**config.mk**
```make
export PLATFORM = ihp-sg13g2
export DESIGN_NAME = approx_err_monitor
export DESIGN_NICKNAME = d
export VERILOG_FILES = /design/src/rtl/approx_err_monitor.sv
export SDC_FILE = /design/constraint.sdc
export NUM_CORES = 1
export LEC_CHECK = 0
export BUFFER_PORTS_ARGS = -buffer_cell sg13g2_buf_1
export CORE_UTILIZATION = 45
export CTS_CLUSTER_SIZE = 8
export DETAILED_ROUTE_END_ITERATION = 6
export PLACE_DENSITY = 0.63
export SLEW_MARGIN = 20
export SYNTH_ARGS = -nofsm -noshare
export SYNTH_HDL_FRONTEND = slang
export SYNTH_SLANG_ARGS = --single-unit
```
**constraint.sdc**
```tcl
create_clock -name clk -period 5.77 [get_ports clk]
set_input_delay 1.154 -clock clk [delete_from_list [all_inputs] [get_ports clk]]
set_output_delay 1.154 -clock clk [all_outputs]
set_load 0.1 [all_outputs]
```
**src/rtl/approx_err_monitor.sv**
```systemverilog
// Error-statistics collector behind a WIDTH-bit approximate adder: count, error count, max and sum of |approx-exact|.
// Optional worst-case-sample capture (wce_a/wce_b/wce_approx) under APPROX_ERR_MONITOR_WCE_EN.
module approx_err_monitor #(
  parameter int WIDTH = 16,
  parameter int CNT_W = 32,
  parameter int ACC_W = 48
) (
  input  logic             clk,
  input  logic             rst_n,
  input  logic             start,
  input  logic [CNT_W-1:0] num_samples,
  input  logic             in_valid,
  output logic             in_ready,
  input  logic [WIDTH-1:0] in_a,
  input  logic [WIDTH-1:0] in_b,
  input  logic [WIDTH:0]   in_approx,
  output logic             busy,
  output logic             done,
  output logic [CNT_W-1:0] sample_cnt,
  output logic [CNT_W-1:0] err_cnt,
  output logic [WIDTH:0]   max_abs_err,
  output logic [ACC_W-1:0] sum_abs_err,
  output logic             acc_ovf
`ifdef APPROX_ERR_MONITOR_WCE_EN
  ,
  output logic [WIDTH-1:0] wce_a,
  output logic [WIDTH-1:0] wce_b,
  output logic [WIDTH:0]   wce_approx
`endif
);

  localparam logic [1:0] S_IDLE  = 2'd0;
  localparam logic [1:0] S_RUN   = 2'd1;
  localparam logic [1:0] S_DRAIN = 2'd2;
  localparam logic [1:0] S_DONE  = 2'd3;

  logic [1:0]       state;
  logic [CNT_W-1:0] acc_cnt, num_lat;
  // vld_pipe[0]: stage 1 holds a sample; vld_pipe[1]: stage 2 folded one in last edge
  logic [1:0]       vld_pipe;
  logic [WIDTH:0]   s1_exact, s1_approx;
`ifdef APPROX_ERR_MONITOR_WCE_EN
  logic [WIDTH-1:0] s1_a, s1_b;
`endif

  logic           start_ok, accept, last;
  logic [WIDTH:0] abs_err;
  logic [ACC_W:0] sum_ext;

  assign start_ok = start && (state == S_IDLE || state == S_DONE);
  assign in_ready = (state == S_RUN) && (acc_cnt < num_lat);
  assign accept   = in_valid && in_ready;
  assign last     = accept && (acc_cnt + CNT_W'(1) == num_lat);
  assign busy     = (state == S_RUN);
  assign done     = (state == S_DONE);

  assign abs_err = (s1_approx >= s1_exact) ? s1_approx - s1_exact : s1_exact - s1_approx;
  assign sum_ext = {1'b0, sum_abs_err} + (ACC_W+1)'(abs_err);

  always_ff @(posedge clk or negedge rst_n) begin
    if (!rst_n) begin
      state   <= S_IDLE;
      acc_cnt <= '0;
      num_lat <= '0;
    end else begin
      if (accept) acc_cnt <= acc_cnt + CNT_W'(1);
      case (state)
        S_IDLE, S_DONE: if (start_ok) begin
          acc_cnt <= '0;
          num_lat <= num_samples;
          state   <= (num_samples == '0) ? S_DONE : S_RUN;
        end
        S_RUN:   if (last) state <= S_DRAIN;
        // last sample has been folded and stage 1 is empty
        S_DRAIN: if (vld_pipe == 2'b10) state <= S_DONE;
        default: state <= S_IDLE;
      endcase
    end
  end

  always_ff @(posedge clk or negedge rst_n) begin
    if (!rst_n) begin
      vld_pipe  <= '0;
      s1_exact  <= '0;
      s1_approx <= '0;
`ifdef APPROX_ERR_MONITOR_WCE_EN
      s1_a      <= '0;
      s1_b      <= '0;
`endif
    end else begin
      vld_pipe <= {vld_pipe[0], accept};
      if (accept) begin
        s1_exact  <= {1'b0, in_a} + {1'b0, in_b};
        s1_approx <= in_approx;
`ifdef APPROX_ERR_MONITOR_WCE_EN
        s1_a      <= in_a;
        s1_b      <= in_b;
`endif
      end
    end
  end

  always_ff @(posedge clk or negedge rst_n) begin
    if (!rst_n) begin
      sample_cnt  <= '0;
      err_cnt     <= '0;
      max_abs_err <= '0;
      sum_abs_err <= '0;
      acc_ovf     <= 1'b0;
`ifdef APPROX_ERR_MONITOR_WCE_EN
      wce_a       <= '0;
      wce_b       <= '0;
      wce_approx  <= '0;
`endif
    end else if (start_ok) begin
      sample_cnt  <= '0;
      err_cnt     <= '0;
      max_abs_err <= '0;
      sum_abs_err <= '0;
      acc_ovf     <= 1'b0;
`ifdef APPROX_ERR_MONITOR_WCE_EN
      wce_a       <= '0;
      wce_b       <= '0;
      wce_approx  <= '0;
`endif
    end else if (vld_pipe[0]) begin
      sample_cnt <= sample_cnt + CNT_W'(1);
      if (abs_err != '0) err_cnt <= err_cnt + CNT_W'(1);
      if (abs_err > max_abs_err) begin
        max_abs_err <= abs_err;
`ifdef APPROX_ERR_MONITOR_WCE_EN
        wce_a      <= s1_a;
        wce_b      <= s1_b;
        wce_approx <= s1_approx;
`endif
      end
      if (sum_ext[ACC_W]) begin
        sum_abs_err <= '1;
        acc_ovf     <= 1'b1;
      end else begin
        sum_abs_err <= sum_ext[ACC_W-1:0];
      end
    end
  end

endmodule

```
==> results of run 1 <==
## sequential cells by signal, summed over array words and instances, names as in the netlist
| signal | count |
|---|---|
| num_lat | 32 |
| err_cnt | 32 |
| s1_exact | 17 |
| sum_abs_err | 48 |
| acc_cnt | 32 |
| state | 2 |
| acc_ovf | 1 |
| s1_approx | 17 |
| sample_cnt | 32 |
| vld_pipe | 2 |
| max_abs_err | 17 |
## final timing paths
kind / from / to / slack, ps / cells after the start
max: s1_exact[0] / sum_abs_err[5] / 1540 / 19
min reg2reg: acc_ovf / acc_ovf / 300 / 2
min: acc_ovf / acc_ovf / 300 / 2
min in group asynchronous: rst_n / s1_exact[9] / 1290 / 2
max in group asynchronous: rst_n / sample_cnt[16] / 3360 / 6
max reg2reg: s1_exact[0] / sum_abs_err[5] / 1540 / 19
## where the power goes
group | switching, mW | total, mW | internal, mW
clock network | 0.486 | 1.41 | 0.918
registers | 0 | 2.03 | 2.03
logic | 0.0540 | 0.0846 | 0.0304
## cells in the mapped netlist (all sizes together)
| cell type | count |
|---|---|
| or3 | 11 |
| and2 | 33 |
| mux2 | 39 |
| a22oi | 24 |
| a21oi | 111 |
| nor2b | 47 |
| or2 | 23 |
| nor2 | 218 |
| and4 | 21 |
| nand2b | 57 |
| nor3 | 74 |
| and3 | 27 |
| nand2 | 165 |
| a221oi | 50 |
| inv | 93 |
| nor4 | 47 |
| a21o | 36 |
| xnor2 | 123 |
| buf | 253 |
| o21ai | 190 |
| nand4 | 39 |
| nand3b | 11 |
| nand3 | 83 |
| xor2 | 93 |
| dfrbpq | 232 |
| or4 | 4 |
## critical path, cell delays in order (launching register included)
cell             delay (ps)
sg13g2_dfrbpq_1         250
sg13g2_nand2b_2         120
sg13g2_o21ai_1          320
sg13g2_a21o_2           240
sg13g2_nand4_1          310
sg13g2_a21oi_2          290
sg13g2_nor2_1           130
sg13g2_a21oi_1          110
sg13g2_xnor2_1          350
sg13g2_xnor2_1          160
sg13g2_or4_1            180
sg13g2_o21ai_1          190
sg13g2_o21ai_1          180
sg13g2_a21o_1           220
sg13g2_nor2_2           130
sg13g2_nand3_1          340
sg13g2_buf_1            210
sg13g2_buf_1            150
sg13g2_buf_1            160
sg13g2_o21ai_1           70
## per-layer routing
| metal | GRT usage | vias to the layer above |
|---|---|---|
| Metal1 | - | 7544 |
| Metal2 | 0.215 | 6644 |
| Metal3 | 0.164 | 324 |
| Metal4 | 0.00288 | 4 |
| Metal5 | 0 | - |
## kinds of logic (layout without fill, tap and decap cells)
logic type,after synthesis,count (layout),share of synthesized area
flops,232,232,0.378
simple gates,860,860,0.256
compound gates,411,411,0.140
buf+inv,346,476,0.0993
mux,39,39,0.0235
xor+xnor,216,216,0.104
## cell type report
class	count	area, sq um	area share
clock buffers	41	1660	0.0524
inverters	93	512	0.0161
multi-input cells	1526	15700	0.496
flip-flops and latches	232	11400	0.358
repair buffers	342	2480	0.0781
## stage by stage
step	total power [mW]	util	instance area (sq um)	cells
CTS	3.53	0.479	31800	2234
detailed placement	2.13	0.454	30100	2193
floorplan	2.08	-	30100	2104
global placement	2.13	0.454	30100	2193
finish	3.52	0.479	31800	2234
global route	3.60	0.479	31800	2234
==> impl_metrics.env, run 1 <==
export IMPL_drt_total_wl_um=63200
export IMPL_static_leakage_power_nw=2310
export IMPL_metal2_length_um=30500
export IMPL_timing_clock_skew_ps=16.0
export IMPL_crit_path_end_kind="flop"
export IMPL_clkTransAtPathRegs_ps=30
export IMPL_final_setup_violation_count=0
export IMPL_route_top_layer_used="Metal5"
export IMPL_maxCapViolations=0
export IMPL_drt_first_iter_violations=727
export IMPL_final_hold_vio_count=0
export IMPL_n_fill_cell=3996
export IMPL_routabilityCongestion=0.543
export IMPL_grt_first_pass_wirelength_um=98000
export IMPL_cts_hold_buf=0
export IMPL_grt_total_usage=0.0945
export IMPL_core_area_sq_um=66400
export IMPL_number_of_global_route_vias_before_repair=14800
export IMPL_metal4_length_um=2060
export IMPL_pins_over_their_fanout_limit=0
export IMPL_clock_tree_root_cell="sg13g2_buf_8"
export IMPL_wl_metal3_um=30600
export IMPL_remaining_max_slew_budget_at_the_tightest_pin=0.760
export IMPL_library_cell_occupying_the_most_area_in_the_post_synthesis_netlist="sg13g2_dfrbpq_1"
export IMPL_crit_path_max_fanout=8
export IMPL_tapcell_inserted=0
export IMPL_postRouteAntennaNets=0
export IMPL_die_area_sq_um=86200
export IMPL_grt_overflow_total=0
export IMPL_rows=68
export IMPL_die_w_um=294
export IMPL_outcome="finished, final reports clean"
export IMPL_final_max_slew_violation_count=0
export IMPL_synth_nets=2189
export IMPL_tritoncts="built"
export IMPL_cp_data_arrival_time_ps=4380
export IMPL_synth_cell_area_sq_um=30100
export IMPL_dpl_worst_slack_ps=1660
export IMPL_initial_antenna_violation_count=0
export IMPL_htree_num_levels=3
export IMPL_synth_cell_type_count=40
export IMPL_layout_drive_gt1_share=0.0322
export IMPL_most_common_library_cell_in_the_layout_ignoring_fill_and_taps="sg13g2_buf_1"
export IMPL_clkSinkCount=232
export IMPL_cts_repair_resize_count=0
export IMPL_drt_vias_per_instance=6.50
export IMPL_hold_slack_ps=304
export IMPL_layout_common_cells="sg13g2_buf_1, sg13g2_dfrbpq_1, sg13g2_nor2_1, sg13g2_o21ai_1, sg13g2_nand2_1"
export IMPL_worst_setup_slack_final_ps=1540
export IMPL_launching_element_type_of_the_critical_path="flop"
export IMPL_hpwlAfterDp_um=51800
export IMPL_drt_pass1_iter_count=5
export IMPL_cts_inserted_buffers=38
export IMPL_tightest_slew_ps=601
export IMPL_power_per_cell_area_nw_per_um2=111
export IMPL_design_portCount=218
export IMPL_syn_to_final_growth_pct=5.55
export IMPL_drcViolationCount=0
export IMPL_via_count=14500
export IMPL_detail_route_wl_per_cell_um=28.3
export IMPL_i_o_buffers=217
export IMPL_netlist_instances=2104
export IMPL_timing_final_crit_share=0.733
export IMPL_initial_util=0.454
export IMPL_max_freq_mhz=236
export IMPL_grt_max_degree=9
export IMPL_n_antenna_cell=0
export IMPL_clock_period_minus_final_worst_setup_slack_ps=4230
export IMPL_holdCritPathClass="reg -> reg"
export IMPL_clk_insertion_delay_late_ps=300
export IMPL_die_height_um=294
export IMPL_netlist_area_leader_share=0.378
export IMPL_ctsLongestPathBuffers=3
export IMPL_synth_warning_count=1
export IMPL_tns_ps=0
export IMPL_rsz0062_at_grt="false"
export IMPL_seq_area_frac_synth=0.378
export IMPL_post_cts_setup_buffers=0
export IMPL_worstSetupPathType="reg -> reg"
export IMPL_critical_path_required_ps=5920
export IMPL_ir_worst_vdd_mv=3.41
export IMPL_final_net_count=2318
export IMPL_synth_top_cells_by_area="sg13g2_dfrbpq_1, sg13g2_xnor2_1, sg13g2_o21ai_1"
export IMPL_postSynthAreaPerCell_sq_um=14.3
export IMPL_synthesized_flop_and_latch_total=232
Note: power is estimated with default switching activity, not from simulation.
==> run 2, diff against run 1 <==
- ABC_AREA: default -> 1
- PLACE_DENSITY: 0.63 -> 0.66
- clock period: 5.77 -> 3.72 ns (I/O delays scaled with it)
==> impl_metrics.env, run 2 <==
export IMPL_grt_first_pass_wirelength_um=87600
export IMPL_power_net_switching_mw=0.814
export IMPL_layout_common_cells="sg13g2_buf_1, sg13g2_nand2_1, sg13g2_nor2_1, sg13g2_inv_1, sg13g2_dfrbpq_1"
export IMPL_i_o_buffers=217
export IMPL_n_antenna_cell=0
export IMPL_netlist_instances=2086
export IMPL_tapcell_inserted=0
export IMPL_cp_slowest_cell="sg13g2_dfrbpq_2"
export IMPL_design_portCount=218
export IMPL_holdCritPathClass="reg -> reg"
export IMPL_synth_cell_area_sq_um=27000
export IMPL_critical_path_required_ps=3870
export IMPL_worst_r2r_path_depth=43
export IMPL_grt_overflow_total=0
export IMPL_core_area_sq_um=59100
export IMPL_launching_element_type_of_the_critical_path="flop"
export IMPL_largest_register_ff_count=48
export IMPL_tightest_slew_ps=479
export IMPL_synth_nets=2171
export IMPL_synth_cell_type_count=37
export IMPL_synth_warning_count=1
export IMPL_die_w_um=280
export IMPL_netlist_area_leader_share=0.421
export IMPL_cts_hold_buf=0
export IMPL_worst_setup_slack_final_ps=190
export IMPL_drcViolationCount=0
export IMPL_pins_over_their_fanout_limit=0
export IMPL_worstSetupPathType="reg -> reg"
export IMPL_metal4_length_um=2160
export IMPL_maxCapViolations=0
export IMPL_clk_insertion_delay_late_ps=300
export IMPL_die_height_um=280
export IMPL_routabilityCongestion=0.534
export IMPL_grt_max_degree=9
export IMPL_final_net_count=2531
export IMPL_clock_power_share=0.393
export IMPL_library_cell_occupying_the_most_area_in_the_post_synthesis_netlist="sg13g2_dfrbpq_1"
export IMPL_ctsLongestPathBuffers=3
export IMPL_yosys_most_used_dff="sg13g2_dfrbpq_1"
export IMPL_initial_antenna_violation_count=0
export IMPL_metal2_length_um=30300
export IMPL_final_max_slew_violation_count=0
export IMPL_layout_drive_gt1_share=0.0732
export IMPL_max_freq_mhz=283
export IMPL_power_switching_fraction=0.148
export IMPL_hold_path_depth=2
export IMPL_wl_metal3_um=25000
export IMPL_tritoncts="built"
export IMPL_clock_tree_root_cell="sg13g2_buf_8"
export IMPL_cts_inserted_buffers=38
export IMPL_postRouteAntennaNets=0
export IMPL_drt_first_iter_violations=743
export IMPL_power_frac_comb=0.021
export IMPL_final_setup_violation_count=0
export IMPL_postSynthAreaPerCell_sq_um=12.9
export IMPL_timing_final_crit_share=0.949
export IMPL_synthesized_flop_and_latch_total=232
export IMPL_place_inst=2328
export IMPL_grt_total_usage=0.0925
export IMPL_top_register="sum_abs_err"
export IMPL_rows=64
export IMPL_final_hold_vio_count=0
export IMPL_via_count=14300
export IMPL_clkSinkCount=232
export IMPL_power_per_cell_area_nw_per_um2=178
export IMPL_ir_worst_vdd_mv=10.1
export IMPL_htree_num_levels=3
export IMPL_drt_pass1_iter_count=5
export IMPL_clock_period_minus_final_worst_setup_slack_ps=3530
export IMPL_power_share_sequential=0.587
export IMPL_remaining_max_slew_budget_at_the_tightest_pin=0.809
export IMPL_cell_internal_pwr_mw=4.69
export IMPL_crit_path_end_kind="flop"
export IMPL_seq_area_frac_synth=0.421
export IMPL_static_leakage_power_nw=1900
export IMPL_dpl_worst_slack_ps=-25.9
export IMPL_stdcell_count=2447
export IMPL_synth_top_cells_by_area="sg13g2_dfrbpq_1, sg13g2_nand2_1, sg13g2_nor2_1"
export IMPL_drt_vias_per_instance=5.84
export IMPL_cp_data_arrival_time_ps=3680
export IMPL_timing_critical_path_slowest_cell_delay_ps=200
export IMPL_number_of_global_route_vias_before_repair=13800
export IMPL_drt_total_wl_um=57500
export IMPL_initial_util=0.456
export IMPL_synth_cells_most_frequent="sg13g2_nand2_1, sg13g2_nor2_1, sg13g2_inv_1"
export IMPL_most_common_cell_in_the_netlist="sg13g2_nand2_1"
export IMPL_detail_route_wl_per_cell_um=23.5
export IMPL_most_common_library_cell_in_the_layout_ignoring_fill_and_taps="sg13g2_buf_1"
export IMPL_timing_clock_skew_ps=10.6
export IMPL_die_area_sq_um=78300
export IMPL_crit_path_max_fanout=4
export IMPL_syn_to_final_growth_pct=14.7
export IMPL_clkTransAtPathRegs_ps=20
export IMPL_outcome="finished, final reports clean"
export IMPL_timing_critical_path_mode_cell="sg13g2_nor2_2"
export IMPL_hpwlAfterDp_um=45900
[run 2: final cells by class]
type / instances / area [sq um]
Timing Repair Buffer: 420 / 3090
Multi-Input combinational cell: 1442 / 13100
Sequential cell: 232 / 11400
Inverter: 312 / 1760
Fill cell: 3499 / 28200
Clock buffer: 41 / 1660
[run 2: cells by family (layout without fill, tap and decap cells)]
kind of cell,count (synthesis),count (layout),share of synthesized area
buffers and inverters,412,773,0.100
and+or+nand+nor,1051,1051,0.321
muxes,15,15,0.0101
xor gates and xnor gates,83,83,0.0447
DFF,232,232,0.421
AOI/OAI and AO/OA,293,293,0.103
[run 2: what timing repair did]
action | in CTS | in global routing
cloned | 0 | 0
endpoints found under the setup margin | 19 | 67
resized for setup | 1 | 64
setup buffers | 3 | 75
pin swaps | 4 | 38
[run 2: layer usage]
layer | vias to the layer above | part of all wire | global-route usage
Metal1 | 7558 | - | -
Metal2 | 6409 | 0.53 | 0.229
Metal3 | 312 | 0.44 | 0.147
Metal4 | 4 | 0.038 | 0.00231
Metal5 | - | 0.00014 | 0
[run 2: worst max-delay path: cells and delay by family, from the launching register on]
family	cells	cell delay (ps)
AND/OR/NAND/NOR	28	2190
buffers and inverters	14	840
flip-flops	1	200
AO/OA/AOI/OAI	1	140
[run 2: worst paths after layout]
| path | from | end | slack [ps] |
|---|---|---|---|
| max in group asynchronous | rst_n | acc_cnt[14] | 1910 |
| max | acc_cnt[3] | acc_cnt[30] | 190 |
| min reg2reg | s1_exact[6] | s1_exact[6] | 290 |
| min in group asynchronous | rst_n | err_cnt[2] | 1130 |
| max reg2reg | acc_cnt[3] | acc_cnt[30] | 190 |
| min | s1_exact[6] | s1_exact[6] | 290 |
[run 2: power groups by stage]
| stage | combinational [mW] | clock (mW) | sequential, mW |
|---|---|---|---|
| 2_1_floorplan | 0.0362 | 0 | 3.26 |
| 3_3_place_gp | 0.113 | 0 | 3.26 |
| 3_5_place_dp | 0.115 | 0 | 3.26 |
| 4_1_cts | 0.115 | 2.19 | 3.23 |
| 5_1_grt | 0.128 | 2.28 | 3.23 |
| 6_report | 0.114 | 2.16 | 3.23 |
[run 2: per-stage QoR]
step / hold slack (ps) / setup TNS, ps / total power, mW / instance area (sq um) / util
CTS: 291 / 0 / 5.54 / 30200 / 0.511
global route: 295 / -2680 / 5.64 / 30900 / 0.524
finish: 288 / 0 / 5.51 / 30900 / 0.524
detailed placement: 284 / -199 / 3.37 / 28500 / 0.482
global placement: 284 / 0 / 3.37 / 28500 / 0.482
floorplan: 212 / 0 / 3.29 / 27000 / -
==> run 3, diff against run 2 <==
- PLACE_DENSITY: 0.66 -> 0.63
- clock period: 3.72 -> 3.25 ns (I/O delays scaled with it)
==> impl_metrics.env, run 3 (synthesis gave the netlist of run 2 again) <==
export IMPL_outcome="finished, violations left"
export IMPL_violations="negative setup slack"
export IMPL_power_per_cell_area_nw_per_um2=190
export IMPL_core_area_sq_um=59100
export IMPL_drcViolationCount=0
export IMPL_static_leakage_power_nw=1790
export IMPL_rows=64
export IMPL_timing_clock_skew_ps=11.8
export IMPL_timing_final_crit_share=1.08
export IMPL_crit_path_max_fanout=8
export IMPL_max_freq_mhz=286
export IMPL_drt_pass1_iter_count=4
export IMPL_grt_overflow_total=0
export IMPL_number_of_global_route_vias_before_repair=14900
export IMPL_clock_period_minus_final_worst_setup_slack_ps=3500
export IMPL_n_fill_cell=3369
export IMPL_maxCapViolations=0
export IMPL_total_power_mw=6.33
export IMPL_final_net_count=2749
export IMPL_initial_util=0.456
export IMPL_dpl_worst_slack_ps=-86.3
export IMPL_crit_path_end_kind="flop"
export IMPL_tightest_slew_ps=490
export IMPL_htree_num_levels=3
export IMPL_die_w_um=280
export IMPL_drt_vias_per_instance=5.69
export IMPL_holdCritPathClass="reg -> reg"
export IMPL_die_area_sq_um=78300
export IMPL_via_count=15200
export IMPL_tns_ps=-10270
export IMPL_largest_register_ff_count=48
export IMPL_timing_critical_path_mode_cell="sg13g2_buf_1"
export IMPL_grt_first_pass_wirelength_um=94400
export IMPL_syn_to_final_growth_pct=23.6
export IMPL_layout_drive_gt1_share=0.114
export IMPL_clkTransAtPathRegs_ps=30
export IMPL_routabilityCongestion=0.534
export IMPL_critical_path_required_ps=3420
export IMPL_grt_max_degree=9
export IMPL_i_o_buffers=217
export IMPL_rsz0062_at_grt="true"
export IMPL_tapcell_inserted=0
export IMPL_cp_slowest_cell="sg13g2_xnor2_1"
export IMPL_n_antenna_cell=0
export IMPL_clkSinkCount=232
export IMPL_detail_route_wl_per_cell_um=23.0
export IMPL_grt_total_usage=0.0998
export IMPL_design_portCount=218
export IMPL_drt_first_iter_violations=856
export IMPL_cp_data_arrival_time_ps=3670
export IMPL_timing_critical_path_slowest_cell_delay_ps=200
export IMPL_cts_hold_buf=0
export IMPL_layout_common_cells="sg13g2_buf_1, sg13g2_nor2_1, sg13g2_inv_1, sg13g2_nand2_1, sg13g2_dfrbpq_1"
export IMPL_most_common_library_cell_in_the_layout_ignoring_fill_and_taps="sg13g2_buf_1"
export IMPL_final_hold_vio_count=0
export IMPL_layout_cell_area_non_filler_sq_um=33300
export IMPL_dpl_cell_area_sq_um=29400
export IMPL_clk_insertion_delay_late_ps=300
export IMPL_pins_over_their_fanout_limit=0
export IMPL_worst_setup_slack_final_ps=-248
export IMPL_launching_element_type_of_the_critical_path="flop"
export IMPL_drt_total_wl_um=61400
export IMPL_ir_worst_vdd_mv=4.80
export IMPL_final_setup_violation_count=49
export IMPL_worstSetupPathType="reg -> reg"
export IMPL_hpwlAfterDp_um=46700
export IMPL_postRouteAntennaNets=0
export IMPL_initial_antenna_violation_count=0
export IMPL_clock_tree_root_cell="sg13g2_buf_8"
export IMPL_remaining_max_slew_budget_at_the_tightest_pin=0.805
export IMPL_cts_inserted_buffers=38
export IMPL_ctsLongestPathBuffers=3
export IMPL_final_max_slew_violation_count=0
export IMPL_tritoncts="built"
export IMPL_top_register="sum_abs_err"
export IMPL_die_height_um=280
-- run 3: cell count changes in the layout (fill, tap and decap cells not counted), moves of 5 or more --
cell / previous run / this run
sg13g2_buf_1: 411 / 591
sg13g2_nand2_1: 316 / 252
sg13g2_nand2_2: 38 / 102
sg13g2_buf_2: 6 / 25
sg13g2_buf_8: 10 / 25
sg13g2_a21oi_1: 124 / 118
sg13g2_a21oi_2: 2 / 8
sg13g2_dfrbpq_1: 225 / 220
sg13g2_dfrbpq_2: 7 / 12
sg13g2_nor3_1: 111 / 106
sg13g2_nor3_2: 4 / 9
-- run 3: layer usage --
metal	share of wire	routed length (um)	GRT usage
Metal5	0.000049	3	0
Metal4	0.040	2440	0.00154
Metal3	0.43	26200	0.157
Metal2	0.53	32800	0.250
-- run 3: power breakdown --
part,switching (mW),internal (mW)
Clock,0.870,1.63
Combinational,0.0869,0.0462
Sequential,0,3.70
-- run 3: cell type report --
cell class,instances,area (sq um),share of cell area
inverter,312,1770,0.0532
multi-input combinational,1442,13400,0.402
sequential,232,11400,0.342
timing repair buffer,638,5100,0.153
clock buffer,41,1660,0.0499
-- run 3: per-stage QoR --
| stage | cells | util | hold WS, ps |
|---|---|---|---|
| 3_5_place_dp | 2438 | 0.497 | 281 |
| 3_3_place_gp | 2438 | 0.497 | 283 |
| 6_report | 2665 | 0.564 | 290 |
| 2_1_floorplan | 2086 | - | 212 |
| 5_1_grt | 2665 | 0.564 | 306 |
| 4_1_cts | 2624 | 0.545 | 289 |
-- run 3: worst paths after layout --
check	startpoint	to	slack (ps)	depth (start not counted)
worst max-delay path	s1_approx[7]	sum_abs_err[39]	-250	39
max in group asynchronous	rst_n	sum_abs_err[34]	1660	5
worst min-delay path	s1_exact[6]	s1_exact[6]	290	2
min in group asynchronous	rst_n	err_cnt[6]	860	2
worst max register to register	s1_approx[7]	sum_abs_err[39]	-250	39
worst min register to register	s1_exact[6]	s1_exact[6]	290	2
-- run 3: worst max-delay path, delay by kind of cell, from the launching register on --
kind | cells | cell delay (ps)
AOI/OAI and AO/OA | 2 | 190
xor gates and xnor gates | 1 | 200
buffers and inverters | 19 | 1350
DFF | 1 | 190
and+or+nand+nor | 17 | 1440
-- run 3: what timing repair did --
item / in CTS / in global routing
hold endpoints to repair: 0 / 0
setup buffers: 146 / 60
endpoints found under the setup margin: 64 / 79
pin swaps: 13 / 63
gates cloned: 0 / 0
resized for setup: 26 / 171
